This run uses the IHP SG13G2 PDK with a modified .lib file. The gates' delay, capacitance and power values were changed, so the results differ from those of the original IHP SG13G2. The other PDK files (.lef, .gds, wire RC) are unchanged.

[config.mk]
export PLATFORM = ihp-sg13g2
export DESIGN_NAME = nes_joypad
export DESIGN_NICKNAME = d
export VERILOG_FILES = /design/src/rtl/nes_joypad_pkg.sv /design/src/rtl/nes_joypad_ps2_button_tracker.sv /design/src/rtl/nes_joypad.sv
export SDC_FILE = /design/constraint.sdc
export NUM_CORES = 1
export LEC_CHECK = 0
export BUFFER_PORTS_ARGS = -buffer_cell sg13g2_buf_4
export CAP_MARGIN = 0
export CORE_AREA = 20 20 83 86
export CTS_CLUSTER_SIZE = 4
export DETAILED_ROUTE_END_ITERATION = 10
export DIE_AREA = 0 0 103 106
export LIB_FILES = /design/modified/sg13g2_stdcell_typ_1p20V_25C.lib
export PLACE_DENSITY = 0.76
export SLEW_MARGIN = 20
export SYNTH_ARGS = -nofsm -noshare
export SYNTH_HDL_FRONTEND = slang
export SYNTH_HIERARCHICAL = 1
export SYNTH_SLANG_ARGS = --single-unit
export TNS_END_PERCENT = 50
[constraint.sdc]
create_clock -name clk -period 1.3 [get_ports clk]
set_input_delay 0.13 -clock clk [delete_from_list [all_inputs] [get_ports clk]]
set_output_delay 0.13 -clock clk [all_outputs]
set_load 0.02 [all_outputs]
[src/rtl/nes_joypad_pkg.sv]
// Shared definitions for the NES joypad port: button indices, PS/2 scancodes
// and the open-bus value the CPU sees on the unused data bits.
package nes_joypad_pkg;

  // Button bit positions; this is also the order the serial port shifts them out.
  typedef enum logic [2:0] {
    BTN_A      = 3'd0,
    BTN_B      = 3'd1,
    BTN_SELECT = 3'd2,
    BTN_START  = 3'd3,
    BTN_UP     = 3'd4,
    BTN_DOWN   = 3'd5,
    BTN_LEFT   = 3'd6,
    BTN_RIGHT  = 3'd7
  } btn_e;

  // PS/2 set-2 make codes (E0 prefix already stripped by the keyboard block).
  localparam logic [7:0] SC_K     = 8'h42;
  localparam logic [7:0] SC_J     = 8'h3B;
  localparam logic [7:0] SC_SPACE = 8'h29;
  localparam logic [7:0] SC_ENTER = 8'h5A;
  localparam logic [7:0] SC_W     = 8'h1D;
  localparam logic [7:0] SC_S     = 8'h1B;
  localparam logic [7:0] SC_A     = 8'h1C;
  localparam logic [7:0] SC_D     = 8'h23;

  // Upper bits float to the last opcode byte on a real NES; games expect 0x40.
  localparam logic [7:0] OPEN_BUS = 8'h40;

  // Returns {hit, buttonIndex}; hit=0 for codes that map to no button.
  function automatic logic [3:0] keyToButton(input logic [7:0] code);
    logic [3:0] result;
    result = 4'b0000;
    case (code)
      SC_K:     result = {1'b1, BTN_A};
      SC_J:     result = {1'b1, BTN_B};
      SC_SPACE: result = {1'b1, BTN_SELECT};
      SC_ENTER: result = {1'b1, BTN_START};
      SC_W:     result = {1'b1, BTN_UP};
      SC_S:     result = {1'b1, BTN_DOWN};
      SC_A:     result = {1'b1, BTN_LEFT};
      SC_D:     result = {1'b1, BTN_RIGHT};
      default:  result = 4'b0000;
    endcase
    return result;
  endfunction

endpackage

[src/rtl/nes_joypad_ps2_button_tracker.sv]
// Keeps a held/released bit per NES button from the keyboard's last scancode
// and presents the live button vector, optionally suppressing opposing directions.
module ps2_button_tracker
  import nes_joypad_pkg::*;
#(
  parameter bit BLOCK_OPPOSING = 1'b1
) (
  input  logic       clk,
  input  logic       reset,
  input  logic [7:0] keycode_i,
  input  logic       keypress_i,
  output logic [7:0] keystates_o
);

  logic [7:0] btn_q;
  logic [7:0] btn_d;
  logic [3:0] keyHit;

  // Only the button named by the current scancode follows keypress; the rest hold.
  always_comb begin
    btn_d  = btn_q;
    keyHit = keyToButton(keycode_i);
    if (keyHit[3]) begin
      btn_d[keyHit[2:0]] = keypress_i;
    end
  end

  // Button state register.
  always_ff @(posedge clk) begin
    if (reset) begin
      btn_q <= 8'h00;
    end else begin
      btn_q <= btn_d;
    end
  end

  // A d-pad cannot press both opposing directions; report neither when both are held.
  always_comb begin
    keystates_o = btn_q;
    if (BLOCK_OPPOSING) begin
      if (btn_q[BTN_UP] && btn_q[BTN_DOWN]) begin
        keystates_o[BTN_UP]   = 1'b0;
        keystates_o[BTN_DOWN] = 1'b0;
      end
      if (btn_q[BTN_LEFT] && btn_q[BTN_RIGHT]) begin
        keystates_o[BTN_LEFT]  = 1'b0;
        keystates_o[BTN_RIGHT] = 1'b0;
      end
    end
  end

endmodule

[src/rtl/nes_joypad.sv]
// NES controller port at $4016/$4017: strobe latch, serial shift register
// advanced on the trailing edge of each $4016 read, and the CPU read mux.
module nes_joypad
  import nes_joypad_pkg::*;
#(
  parameter bit BLOCK_OPPOSING = 1'b1
) (
  input  logic       clk,
  input  logic       reset,
  input  logic [7:0] keycode,
  input  logic       keypress,
  input  logic       cs,
  input  logic       addr0,
  input  logic       we,
  input  logic [7:0] data_in,
  output logic [7:0] data_out,
  output logic [7:0] keystates
);

  logic       strobe_q;
  logic       strobe_d;
  logic [7:0] sr_q;
  logic [7:0] sr_d;
  logic       rdHist_q;
  logic       rdHist_d;
  logic       rdAccess;
  logic       wrStrobe;
  logic       readEnd;
  logic       unusedData;

  ps2_button_tracker #(
    .BLOCK_OPPOSING(BLOCK_OPPOSING)
  ) u_tracker (
    .clk        (clk),
    .reset      (reset),
    .keycode_i  (keycode),
    .keypress_i (keypress),
    .keystates_o(keystates)
  );

  assign rdAccess   = cs & ~we & ~addr0;
  assign wrStrobe   = cs & we & ~addr0;
  assign readEnd    = rdHist_q & ~rdAccess;
  assign unusedData = ^data_in[7:1];

  // Strobe follows bit0 of $4016 writes; the shifter reloads while strobe is high
  // (reload beats a coincident read-end), otherwise it advances once when a read ends.
  always_comb begin
    strobe_d = strobe_q;
    sr_d     = sr_q;
    rdHist_d = rdAccess;
    if (wrStrobe) begin
      strobe_d = data_in[0];
    end
    if (strobe_q) begin
      sr_d = keystates;
    end else if (readEnd) begin
      sr_d = {1'b1, sr_q[7:1]};
    end
  end

  // Port state registers; reset also clears the read history so a read cut by
  // reset cannot produce a shift afterwards.
  always_ff @(posedge clk) begin
    if (reset) begin
      strobe_q <= 1'b0;
      sr_q     <= 8'h00;
      rdHist_q <= 1'b0;
    end else begin
      strobe_q <= strobe_d;
      sr_q     <= sr_d;
      rdHist_q <= rdHist_d;
    end
  end

  // Only a $4016 read drives the serial bit; everything else reads as open bus.
  always_comb begin
    data_out = OPEN_BUS;
    if (rdAccess) begin
      data_out = {OPEN_BUS[7:1], sr_q[0]};
    end
  end

endmodule

[ihp-sg13g2_excerpts/config.mk]
# From ihp-sg13g2/config.mk (excerpt)
# The design's config.mk overrides what is set with ?=.
export DONT_USE_CELLS += \
sg13g2_lgcp_1 \
sg13g2_sighold \
sg13g2_slgcp_1 \
sg13g2_dfrbp_2
export CORE_MARGIN ?= 17.5
export PLACE_DENSITY ?= 0.65
export MIN_ROUTING_LAYER    ?= Metal2
export MAX_ROUTING_LAYER    ?= Metal5
[ihp-sg13g2_excerpts/tech.lef]
# From ihp-sg13g2/lef/sg13g2_tech.lef (excerpt)
LAYER Metal2
  TYPE ROUTING ;
  DIRECTION VERTICAL ;
  PITCH 0.48 ;
  WIDTH 0.20 ;
END Metal2
LAYER Metal3
  TYPE ROUTING ;
  DIRECTION HORIZONTAL ;
  PITCH 0.42 ;
  WIDTH 0.20 ;
END Metal3
LAYER Metal4
  TYPE ROUTING ;
  DIRECTION VERTICAL ;
  PITCH 0.48 ;
  WIDTH 0.20 ;
END Metal4
LAYER Metal5
  TYPE ROUTING ;
  DIRECTION HORIZONTAL ;
  PITCH 0.42 ;
  WIDTH 0.20 ;
END Metal5
# From ihp-sg13g2/lef/sg13g2_stdcell.lef (excerpt)
SITE CoreSite
  CLASS CORE ;
  SIZE 0.48 BY 3.78 ;
END CoreSite
[ihp-sg13g2_excerpts/setRC.tcl]
# From ihp-sg13g2/setRC.tcl (excerpt)
# Resistance in kohm and capacitance in pF, per um of wire. Final timing uses extracted values instead.
set_layer_rc -layer Metal2 -resistance 2.53519E-03 -capacitance 1.69121E-04
set_layer_rc -layer Metal3 -resistance 1.54329E-03 -capacitance 1.82832E-04
set_layer_rc -layer Metal4 -resistance 6.31424E-04 -capacitance 1.66454E-04
set_layer_rc -layer Metal5 -resistance 6.84051E-04 -capacitance 8.57431E-05
set_wire_rc -signal -resistance 2.07259E-03 -capacitance 1.73072E-04
set_wire_rc -clock -resistance 2.48603E-03 -capacitance 1.44812E-04
[ihp-sg13g2_excerpts/modified/cells.lib]
/* modified .lib: these are not the original PDK's values */
/* Excerpt of the modified library that the flow read. Cells: for some kinds of gate, the type with
   the most total area after synthesis. Some cells of the worst setup path after layout are
   included. Delay tables are given for some arcs of that path, cut to the rows and columns near its
   slews and loads. The other tables are samples, cut to their first index points. Other cells,
   attributes and tables are omitted. */
/* /design/modified/sg13g2_stdcell_typ_1p20V_25C.lib (modified) */
library (sg13g2_stdcell_typ_1p20V_25C) {
  delay_model : table_lookup;
  capacitive_load_unit (1,pf);
  leakage_power_unit : "1pW";
  time_unit : "1ns";
  voltage_unit : "1V";
  input_threshold_pct_fall : 50;
  input_threshold_pct_rise : 50;
  nom_voltage : 1.2;
  output_threshold_pct_fall : 50;
  output_threshold_pct_rise : 50;
  slew_lower_threshold_pct_fall : 20;
  slew_lower_threshold_pct_rise : 20;
  slew_upper_threshold_pct_fall : 80;
  slew_upper_threshold_pct_rise : 80;
  power_lut_template (POWER_7x7ds1) {
    variable_1 : input_transition_time;
    variable_2 : total_output_net_capacitance;
  }
  lu_table_template (TIMING_DELAY_7x7ds1) {
    variable_1 : input_net_transition;
    variable_2 : total_output_net_capacitance;
  }
  power_lut_template (passive_POWER_7x1ds1) {
    variable_1 : input_transition_time;
  }
  cell (sg13g2_a221oi_1) {
    area : 14.5152;
    cell_leakage_power : 342.548;
    pin (Y) {
      direction : "output";
      function : "!((A1*A2)+(B1*B2)+C1)";
      max_capacitance : 0.3;
      timing () {
        related_pin : "A1";
        timing_sense : negative_unate;
        timing_type : combinational;
        cell_rise (TIMING_DELAY_7x7ds1) {
          index_1 ("0.0186, 0.0966");
          index_2 ("0.001, 0.0234, 0.039");
          values ( \
            "0.128148, 0.36882, 0.533905", \
            "0.162164, 0.40536, 0.570856" \
          );
        }
      }
    }
    pin (A1) {
      direction : "input";
      capacitance : 0.00379718;
    }
    pin (A2) {
      direction : "input";
      capacitance : 0.00384316;
    }
    pin (B1) {
      direction : "input";
      capacitance : 0.0037434;
    }
    pin (B2) {
      direction : "input";
      capacitance : 0.00386636;
    }
    pin (C1) {
      direction : "input";
      capacitance : 0.00365555;
    }
  }
  cell (sg13g2_and2_1) {
    area : 9.072;
    cell_leakage_power : 189.902;
    pin (X) {
      direction : "output";
      function : "(A*B)";
      max_capacitance : 0.3;
      timing () {
        related_pin : "A";
        timing_sense : positive_unate;
        timing_type : combinational;
        cell_rise (TIMING_DELAY_7x7ds1) {
          index_1 ("0.0186, 0.0966");
          index_2 ("0.001, 0.0234, 0.039");
          values ( \
            "0.0709383, 0.144538, 0.1913", \
            "0.105381, 0.180022, 0.226703" \
          );
        }
      }
    }
    pin (A) {
      direction : "input";
      capacitance : 0.00302565;
    }
    pin (B) {
      direction : "input";
      capacitance : 0.00301798;
    }
  }
  cell (sg13g2_buf_1) {
    area : 7.2576;
    cell_leakage_power : 187.539;
    pin (X) {
      direction : "output";
      function : "A";
      max_capacitance : 0.3;
    }
    pin (A) {
      direction : "input";
      capacitance : 0.00301031;
    }
  }
  cell (sg13g2_buf_4) {
    area : 14.5152;
    pin (X) {
      direction : "output";
      function : "A";
      max_capacitance : 1.2;
      timing () {
        related_pin : "A";
        timing_sense : positive_unate;
        timing_type : combinational;
        cell_rise (TIMING_DELAY_7x7ds1) {
          index_1 ("0.174, 0.3294");
          index_2 ("0.001, 0.0936");
          values ( \
            "0.174745, 0.272241", \
            "0.2288, 0.332896" \
          );
        }
      }
    }
    pin (A) {
      direction : "input";
      capacitance : 0.00492386;
    }
  }
  cell (sg13g2_dfrbpq_1) {
    area : 48.9888;
    cell_leakage_power : 857.667;
    pin (Q) {
      direction : "output";
      function : "IQ";
      max_capacitance : 0.3;
      timing () {
        related_pin : "CLK";
        timing_sense : non_unate;
        timing_type : rising_edge;
        cell_rise (TIMING_DELAY_7x7ds1) {
          index_1 ("0.0186, 0.0966");
          index_2 ("0.001, 0.0234");
          values ( \
            "0.250099, 0.35449", \
            "0.310213, 0.415523" \
          );
        }
      }
    }
    pin (CLK) {
      direction : "input";
      capacitance : 0.00376676;
      internal_power () {
        rise_power (passive_POWER_7x1ds1) {
          index_1 ("0.0186, 0.0966");
          values ( \
            "0.0133666, 0.0128992" \
          );
        }
      }
    }
    pin (D) {
      direction : "input";
      capacitance : 0.00193068;
    }
    pin (RESET_B) {
      direction : "input";
      capacitance : 0.00691786;
    }
    ff (IQ,IQN) {
      clear : "RESET_B'";
      clocked_on : "CLK";
      next_state : "D";
    }
  }
  cell (sg13g2_inv_1) {
    area : 5.4432;
    cell_leakage_power : 86.9444;
    pin (Y) {
      direction : "output";
      function : "!(A)";
      max_capacitance : 0.3;
      timing () {
        related_pin : "A";
        timing_sense : negative_unate;
        timing_type : combinational;
        cell_rise (TIMING_DELAY_7x7ds1) {
          index_1 ("0.0186, 0.0966, 0.174");
          index_2 ("0.001, 0.0234");
          values ( \
            "0.0302301, 0.124798", \
            "0.0585551, 0.187247", \
            "0.0727052, 0.236714" \
          );
        }
      }
    }
    pin (A) {
      direction : "input";
      capacitance : 0.00387106;
    }
  }
  cell (sg13g2_mux2_1) {
    area : 18.144;
    cell_leakage_power : 445.874;
    pin (X) {
      direction : "output";
      function : "(!S*A0)+(S*A1)";
      max_capacitance : 0.3;
      timing () {
        related_pin : "A0";
        timing_sense : positive_unate;
        timing_type : combinational;
        cell_rise (TIMING_DELAY_7x7ds1) {
          index_1 ("0.0186, 0.0966");
          index_2 ("0.001, 0.0234, 0.039");
          values ( \
            "0.087094, 0.164946, 0.213881", \
            "0.126244, 0.204463, 0.253504" \
          );
        }
      }
      internal_power () {
        related_pin : "S";
        rise_power (POWER_7x7ds1) {
          index_1 ("0.0186, 0.0966, 0.174");
          index_2 ("0.001, 0.0234");
          values ( \
            "0.00934907, 0.00974109", \
            "0.00925499, 0.00962713", \
            "0.00922286, 0.00952207" \
          );
        }
      }
    }
    pin (A0) {
      direction : "input";
      capacitance : 0.00386496;
    }
    pin (A1) {
      direction : "input";
      capacitance : 0.00400961;
    }
    pin (S) {
      direction : "input";
      capacitance : 0.00701993;
    }
  }
  cell (sg13g2_nand4_1) {
    area : 10.8864;
    cell_leakage_power : 159.335;
    pin (Y) {
      direction : "output";
      function : "!(A*B*C*D)";
      max_capacitance : 0.3;
      timing () {
        related_pin : "A";
        timing_sense : negative_unate;
        timing_type : combinational;
        cell_rise (TIMING_DELAY_7x7ds1) {
          index_1 ("0.0186, 0.0966, 0.174");
          index_2 ("0.001, 0.0234");
          values ( \
            "0.0392463, 0.130683", \
            "0.0756364, 0.192957", \
            "0.0937031, 0.242617" \
          );
        }
      }
    }
    pin (A) {
      direction : "input";
      capacitance : 0.0027849;
    }
    pin (B) {
      direction : "input";
      capacitance : 0.00292003;
    }
    pin (C) {
      direction : "input";
      capacitance : 0.0029382;
    }
    pin (D) {
      direction : "input";
      capacitance : 0.00290936;
    }
  }
  cell (sg13g2_nor2b_1) {
    area : 9.072;
    cell_leakage_power : 207.11;
    pin (Y) {
      direction : "output";
      function : "!(A+!B_N)";
      max_capacitance : 0.3;
      timing () {
        related_pin : "B_N";
        timing_sense : positive_unate;
        timing_type : combinational;
        cell_rise (TIMING_DELAY_7x7ds1) {
          index_1 ("0.0186, 0.0966");
          index_2 ("0.001, 0.0234, 0.039");
          values ( \
            "0.10496, 0.296671, 0.427771", \
            "0.153926, 0.345998, 0.477502" \
          );
        }
      }
      internal_power () {
        related_pin : "B_N";
        rise_power (POWER_7x7ds1) {
          index_1 ("0.0186, 0.0966");
          index_2 ("0.001, 0.0234");
          values ( \
            "0.00462779, 0.00480519", \
            "0.00452212, 0.00474919" \
          );
        }
      }
    }
    pin (A) {
      direction : "input";
      capacitance : 0.00347894;
    }
    pin (B_N) {
      direction : "input";
      capacitance : 0.00269646;
    }
  }
  cell (sg13g2_o21ai_1) {
    area : 9.072;
    cell_leakage_power : 310.268;
    pin (Y) {
      direction : "output";
      function : "!((A1+A2)*B1)";
      max_capacitance : 0.3;
      timing () {
        related_pin : "A1";
        timing_sense : negative_unate;
        timing_type : combinational;
        cell_rise (TIMING_DELAY_7x7ds1) {
          index_1 ("0.0186, 0.0966, 0.174");
          index_2 ("0.001, 0.0234");
          values ( \
            "0.0755309, 0.252699", \
            "0.107744, 0.289316", \
            "0.128689, 0.320654" \
          );
        }
      }
    }
    pin (A1) {
      direction : "input";
      capacitance : 0.0032704;
    }
    pin (A2) {
      direction : "input";
      capacitance : 0.00324038;
    }
    pin (B1) {
      direction : "input";
      capacitance : 0.00311334;
    }
  }
  cell (sg13g2_tiehi) {
    area : 7.2576;
    cell_leakage_power : 70.8406;
    pin (L_HI) {
      direction : "output";
      function : "1";
    }
  }
}
(results with the modified .lib)
Word-level counts from Yosys, hierarchy flattened
Cells that the tools add are included.
{ "totals": {"elab_cells": 35, "regBits": 18, "output_inout_bits": 16} }
{ "op_classes": {"n_mux": 9, "n_reduce_logical": 4, "bitwise": 8, "eq_ne": 8, "order_cmp": 2} }
{ "ops": {"columns": ["op", "n"], "rows": [
  ["$pmux W4 S8", 1],
  ["$eq A8 B5 Y1 const B", 3],
  ["$eq A8 B6 Y1 const B", 3],
  ["$eq A8 B7 Y1 const B", 2],
  ["$mux W8", 2],
  ["$bwmux W8", 1],
  ["$and A1 B1 Y1", 5],
  ["$lt A3 B4 Y1 const B", 1],
  ["$mux W2", 2],
  ["$demux W1 S3", 1],
  ["$ge A3 B1 Y1 const B", 1],
  ["$logic_and A1 B1 Y1", 3],
  ["$not A1 Y1", 3],
  ["$mux W1", 2],
  ["$reduce_bool A2 Y1", 1]
]} }

Longest topological paths before layout
{ "depth": {"depth_word": 7, "depth_mapped": 4} }

Cells and area by module
The synthesis kept the hierarchy.
{ "modules_own_cells": {"columns": ["mod", "cells_per_inst", "instances", "area_per_inst_um2", "seq_area_each_um2"], "rows": [
  ["nes_joypad", 62, 1, 950.7, 489.9],
  ["ps2_button_tracker", 55, 1, 918.1, 391.9]
]} }

Worst setup path before layout
OpenSTA, ideal clock, no wires.
{ "synth_timing": {"path_kind": "register to register", "from": "register u_tracker.btn_q[4]", "to": "register sr_q[4]", "path_stages_with_launch": 4, "setup_slack_ns": 0.152, "period_less_slack_ns": 1.148, "setup_ns": 0.235, "t_arrival_ns": 0.913, "n_path_buf": 0, "path_cell_list": "dfrbpq_1 > nor2b_1 > inv_1 > a221oi_1"} }
{ "synth_between": {"elab_chain_len": 3} }
{ "synth_rtl": {"columns": ["item", "line_no", "text"], "rows": [
  ["start, declared", "nes_joypad_ps2_button_tracker.sv:15", "logic [7:0] btn_q;"],
  ["start signal, assigned", "nes_joypad_ps2_button_tracker.sv:33", "btn_q <= btn_d;"],
  ["$logic_and A1 B1 Y1", "nes_joypad_ps2_button_tracker.sv:41", "if (btn_q[BTN_UP] && btn_q[BTN_DOWN]) begin"],
  ["$mux W2 *", "nes_joypad_ps2_button_tracker.sv:41", null],
  ["net keystates[4]", "nes_joypad.sv:17", "output logic [7:0] keystates"],
  ["$mux W8 *", "nes_joypad.sv:55", "if (strobe_q) begin"],
  ["end signal, assigned", "nes_joypad.sv:71", "sr_q <= sr_d;"],
  ["end, declared", "nes_joypad.sv:22", "logic [7:0] sr_q;"]
]} }
The timed path passes the listed nets; every way through them passes the cells marked *.
A chain may end at the register's enable or synchronous reset.

Worst setup path after layout
{ "layout_timing": {"from": "register u_tracker.btn_q[5]", "to": "output keystates[5]"} }
{ "layout_between": {"elab_chain_len": 2} }
{ "layout_rtl": {"columns": ["item", "line_no"], "rows": [
  ["$logic_and A1 B1 Y1", "nes_joypad_ps2_button_tracker.sv:41"],
  ["$mux W2 *", "nes_joypad_ps2_button_tracker.sv:41"],
  ["end, declared", "nes_joypad.sv:17"]
]} }
Every way passes the cells marked *; elsewhere a longest branch is shown, timed or not.

Cells and area after synthesis, for the excerpt's cell types
{ "synth_cells_by_type": {"columns": ["lib_cell", "n", "total_area_um2"], "rows": [
  ["dfrbpq_1", 18, 881.8],
  ["nor2b_1", 17, 154.2],
  ["mux2_1", 8, 145.2],
  ["a221oi_1", 7, 101.6],
  ["buf_1", 12, 87.1],
  ["nand4_1", 8, 87.1],
  ["inv_1", 10, 54.4],
  ["and2_1", 2, 18.1],
  ["o21ai_1", 2, 18.1],
  ["tiehi", 2, 14.5],
  ["types not in the excerpt (12)", 31, 306.6],
  ["all cells", 117, 1868.8]
]} }

Worst setup path after layout, arc by arc
With extracted wires. A load is pins plus wire; the timer also models wire resistance, so a delay can differ from the table's value at that load.
{ "layout_path_start": {"path_kind": "register to output", "launch_clk_at_ns": 0.2655} }
{ "layout_path_arcs": {"columns": ["lib_cell", "arc", "edges", "input_wire_delay_ns", "in_slew_ns", "load_cap_pF", "arc_delay_ns", "t_out_ns"], "rows": [
  ["dfrbpq_1", "CLK -> Q", "rise -> rise", 0.0000, 0.0783, 0.0118, 0.3469, 0.6124],
  ["nor2b_1", "B_N -> Y", "rise -> rise", 0.0001, 0.0913, 0.0131, 0.2543, 0.8668],
  ["buf_4", "A -> X", "rise -> rise", 0.0002, 0.1864, 0.0223, 0.2015, 1.0685]
]} }
{ "layout_path_end": {"t_arrival_ns": 1.0688, "required_ns": 1.1700, "setup_slack_ns": 0.1012} }

(results with the modified .lib)
==> results.txt <==
----------------------------------------------------
[Floorplan]
  Die boundary height ... 106 um
  Tapcells inserted ... 0
  Initial Util ... 49.5%
  Placeable core region ... 3770 sq um
  I/O pin count ... 38
  Full die area ... 10900 sq um
  Std-Cell Rows ... 16
  Die width ... 103 um

[Layout]
  Area occupied by multi-input gates ... 829 sq um
  Synth-to-layout area growth ... 29.1%
  Final non-filler cell area ... 2410 sq um
  End-of-flow core utilization ... 63.9%
  Net count of the finished layout ... 187
  Antenna diode count ... 0
  Count of filler cells inserted in the layout ... 203
  Sequential cell area ... 882 sq um
  Ratio of cells with drive above 1 in the final layout ... 24.2%

[Critical path]
  Nature of the critical path startpoint ... flip-flop
  Crit-path max cell delay ... 0.35 ns
  Required @ worst endpoint ... 1.17 ns
  CP Cell Sequence ... nor2b_1 -> buf_4
  Critical Path End Type ... output port
  Max stage delay cell, worst path ... sg13g2_dfrbpq_1
  Arrival time reported for the critical path endpoint ... 1.07 ns
  Max FO, Critical Path ... 3
  Critical path class ... reg2out

[Yosys]
  Count of warnings emitted by yosys ... 4
  Average footprint of a synthesized cell ... 16.0 sq um
  Register bit total from synthesis ... 18
  Library cell with the largest summed area after synthesis ... sg13g2_dfrbpq_1
  Syn Inst Count ... 117
  Most repeated cell in the gate-level netlist after synthesis ... sg13g2_dfrbpq_1
  Sequential cell area fraction in the yosys report ... 47.2%
  Post-synth cell types ... 22
  Leading post-synthesis cells by instance count ... 18 x sg13g2_dfrbpq_1, 17 x sg13g2_nor2b_1, 12 x sg13g2_buf_1
  Share of the synthesized area in the top cell type ... 47.2%
  Combined area of all synthesized cells ... 1870 sq um
  Top_reg_cell synth ... sg13g2_dfrbpq_1
  Most area-consuming cells after synthesis ... sg13g2_dfrbpq_1 47%, sg13g2_nor2b_1 8.3%, sg13g2_mux2_1 7.8%, sg13g2_a221oi_1 5.4%, sg13g2_buf_1 4.7%

[Timing]
  Shortest period the worst path allows ... 1.20 ns
  Clock Skew ... 0.00415 ns
  Crit path setup slack, layout ... 0.101 ns
  Unrepaired setup endpoints after global routing ... true
  Max-fanout violation count ... 0
  Endpoints failing hold ... 0
  Worst-case headroom to the max-slew limit ... 89.5%
  Timing-limited maximum frequency ... 834 MHz
  Final max-slew violation count ... 0
  Setup violations, final ... 0
  Worst hold slack across all endpoints ... 0.0587 ns
  Worst slew pin tran ... 0.263 ns
  Final cycle utilization of the critical path ... 92.2%

[Drt]
  Wire length after detailed routing ... 3.40 mm
  Via-to-Cell Ratio ... 5.25
  Drt initial violations ... 39
  Number of vias after detailed routing ... 866
  Antenna viol nets, final ... 0
  Drt drc ... 0
  Wire length per cell ... 20.6 um
  First drt pass iteration count ... 4

[Placement]
  Buffers on Ports ... 23
  Routability congestion estimate ... 0.546
  Pre-CTS setup slack ... 0.0709 ns
  HPWL after detailed placement ... 2.87 mm
  Placed standard-cell area ... 2330 sq um

[Pwr]
  Combinational power share ... 8.9%
  Power per cell area ... 546 nW/um^2
  Largest vdd supply drop ... 2400 uV
  Proportion of total power due to net switching ... 16.1%
  Power spent charging and discharging nets ... 0.212 mW
  Total internal power ... 1.11 mW
  Clk pwr share ... 21.4%
  Total power consumption of the routed design ... 1.32 mW
  Share of power burned in registers ... 69.7%
  Leakage dissipation ... 133 nW

[GRT]
  Antenna violations before repair ... 0
  Pin count of the biggest net entering global routing ... 9
  Total gr overflow ... 0
  GRT Overall Usage ... 4.71%
  Number of global-route vias before repair ... 879
  First-pass GRT wire length ... 5.45 mm

[Clock network]
  Count of clock tree sinks ... 18
  Clk pin slew, worst setup/hold paths ... 0.08 ns
  TritonCTS buffer count ... 5
  Clock tree from TritonCTS ... done
  Root cell of the clock tree ... sg13g2_buf_2
  Hold Buf Count CTS ... 0
  Clock insertion delay at the later pin of the skew report ... 0.27 ns
  Maximum buffer depth of the clock tree ... 2
  H-tree lvl count ... 2

[Min path]
  Class of the most critical hold timing path ... in2reg

[Flow run]
  Number of violations of the max-capacitance limit ... 0

[Outcome]
  Outcome ... completed

----------------------------------------------------
==> worst max-delay path, delay by kind of cell, from the launching register on <==
family	cells	cell delay (ns)
buffers and inverters	1	0.20
flip-flops	1	0.35
AND/OR/NAND/NOR	1	0.25
==> path summary, 6_finish.rpt <==
path                            from           end  slack (ns)  cells after the start
hold reg to reg              sr_q[0]       sr_q[0]        0.51                      2
setup reg to reg            rdHist_q       sr_q[6]        0.12                      5
setup / recovery  u_tracker/btn_q[5]  keystates[5]        0.10                      2
hold / removal                    we      rdHist_q        0.06                      2
==> metrics by stage <==
step | instances | TNS, ns
after floorplan | 139 | 0
after global placement | 157 | 0
after detailed placement | 157 | 0
after CTS | 164 | 0
after global routing | 165 | -0.0106
final | 165 | 0
==> logic make-up after synthesis <==
group	share of synthesized area [%]
buf+inv	7.57
other cells	1.17
simple gates	25.2
compound gates	11.1
mux	7.77
flops	47.2
==> metal layers <==
layer	GRT usage [%]	share of wire (%)	wire, um	up-vias
Metal1	-	-	-	479
Metal2	12.9	56	1890	368
Metal3	6.88	42	1430	19
Metal4	0	2.4	82	0
Metal5	0	0	0	-
==> power groups by stage <==
stage | logic [mW] | clock network [mW] | registers (mW)
floorplan | 0.0584 | 0 | 0.938
global route | 0.128 | 0.307 | 0.916
finish | 0.118 | 0.282 | 0.918
detailed placement | 0.113 | 0 | 0.939
CTS | 0.113 | 0.290 | 0.917
global placement | 0.110 | 0 | 0.939
==> registers in the layout, indices dropped and copies added, names as in the netlist <==
name and count:
strobe_q 1, sr_q 8, u_tracker/btn_q 8, rdHist_q 1
==> layout by cell type (no fill, tap or decap), types with 3 or more instances in the layout <==
master,n
sg13g2_tiehi,19
sg13g2_mux2_1,8
sg13g2_nor3_1,3
sg13g2_buf_4,23
sg13g2_buf_2,6
sg13g2_buf_1,6
sg13g2_a221oi_1,7
sg13g2_dfrbpq_1,18
sg13g2_nor2b_1,17
sg13g2_a21oi_1,7
sg13g2_nand2_1,7
sg13g2_tielo,6
sg13g2_nand4_1,8
sg13g2_inv_1,12
sg13g2_nor2b_2,5
==> final cells by class <==
cell class | instances | share of cell area [%]
Clock buffer | 5 | 1.88
Tie cell | 25 | 7.52
Clock inverter | 2 | 0.451
Sequential cell | 18 | 36.5
Inverter | 10 | 2.26
Multi-Input combinational cell | 74 | 34.4
Timing Repair Buffer | 31 | 17.0
==> repair_timing <==
item,4_1_cts,5_1_grt
setup endpoints to repair,0,9
setup buffers,0,1
hold endpoints to repair,0,0
gates resized for setup,0,1
Note: power is estimated with default switching activity, not from simulation.
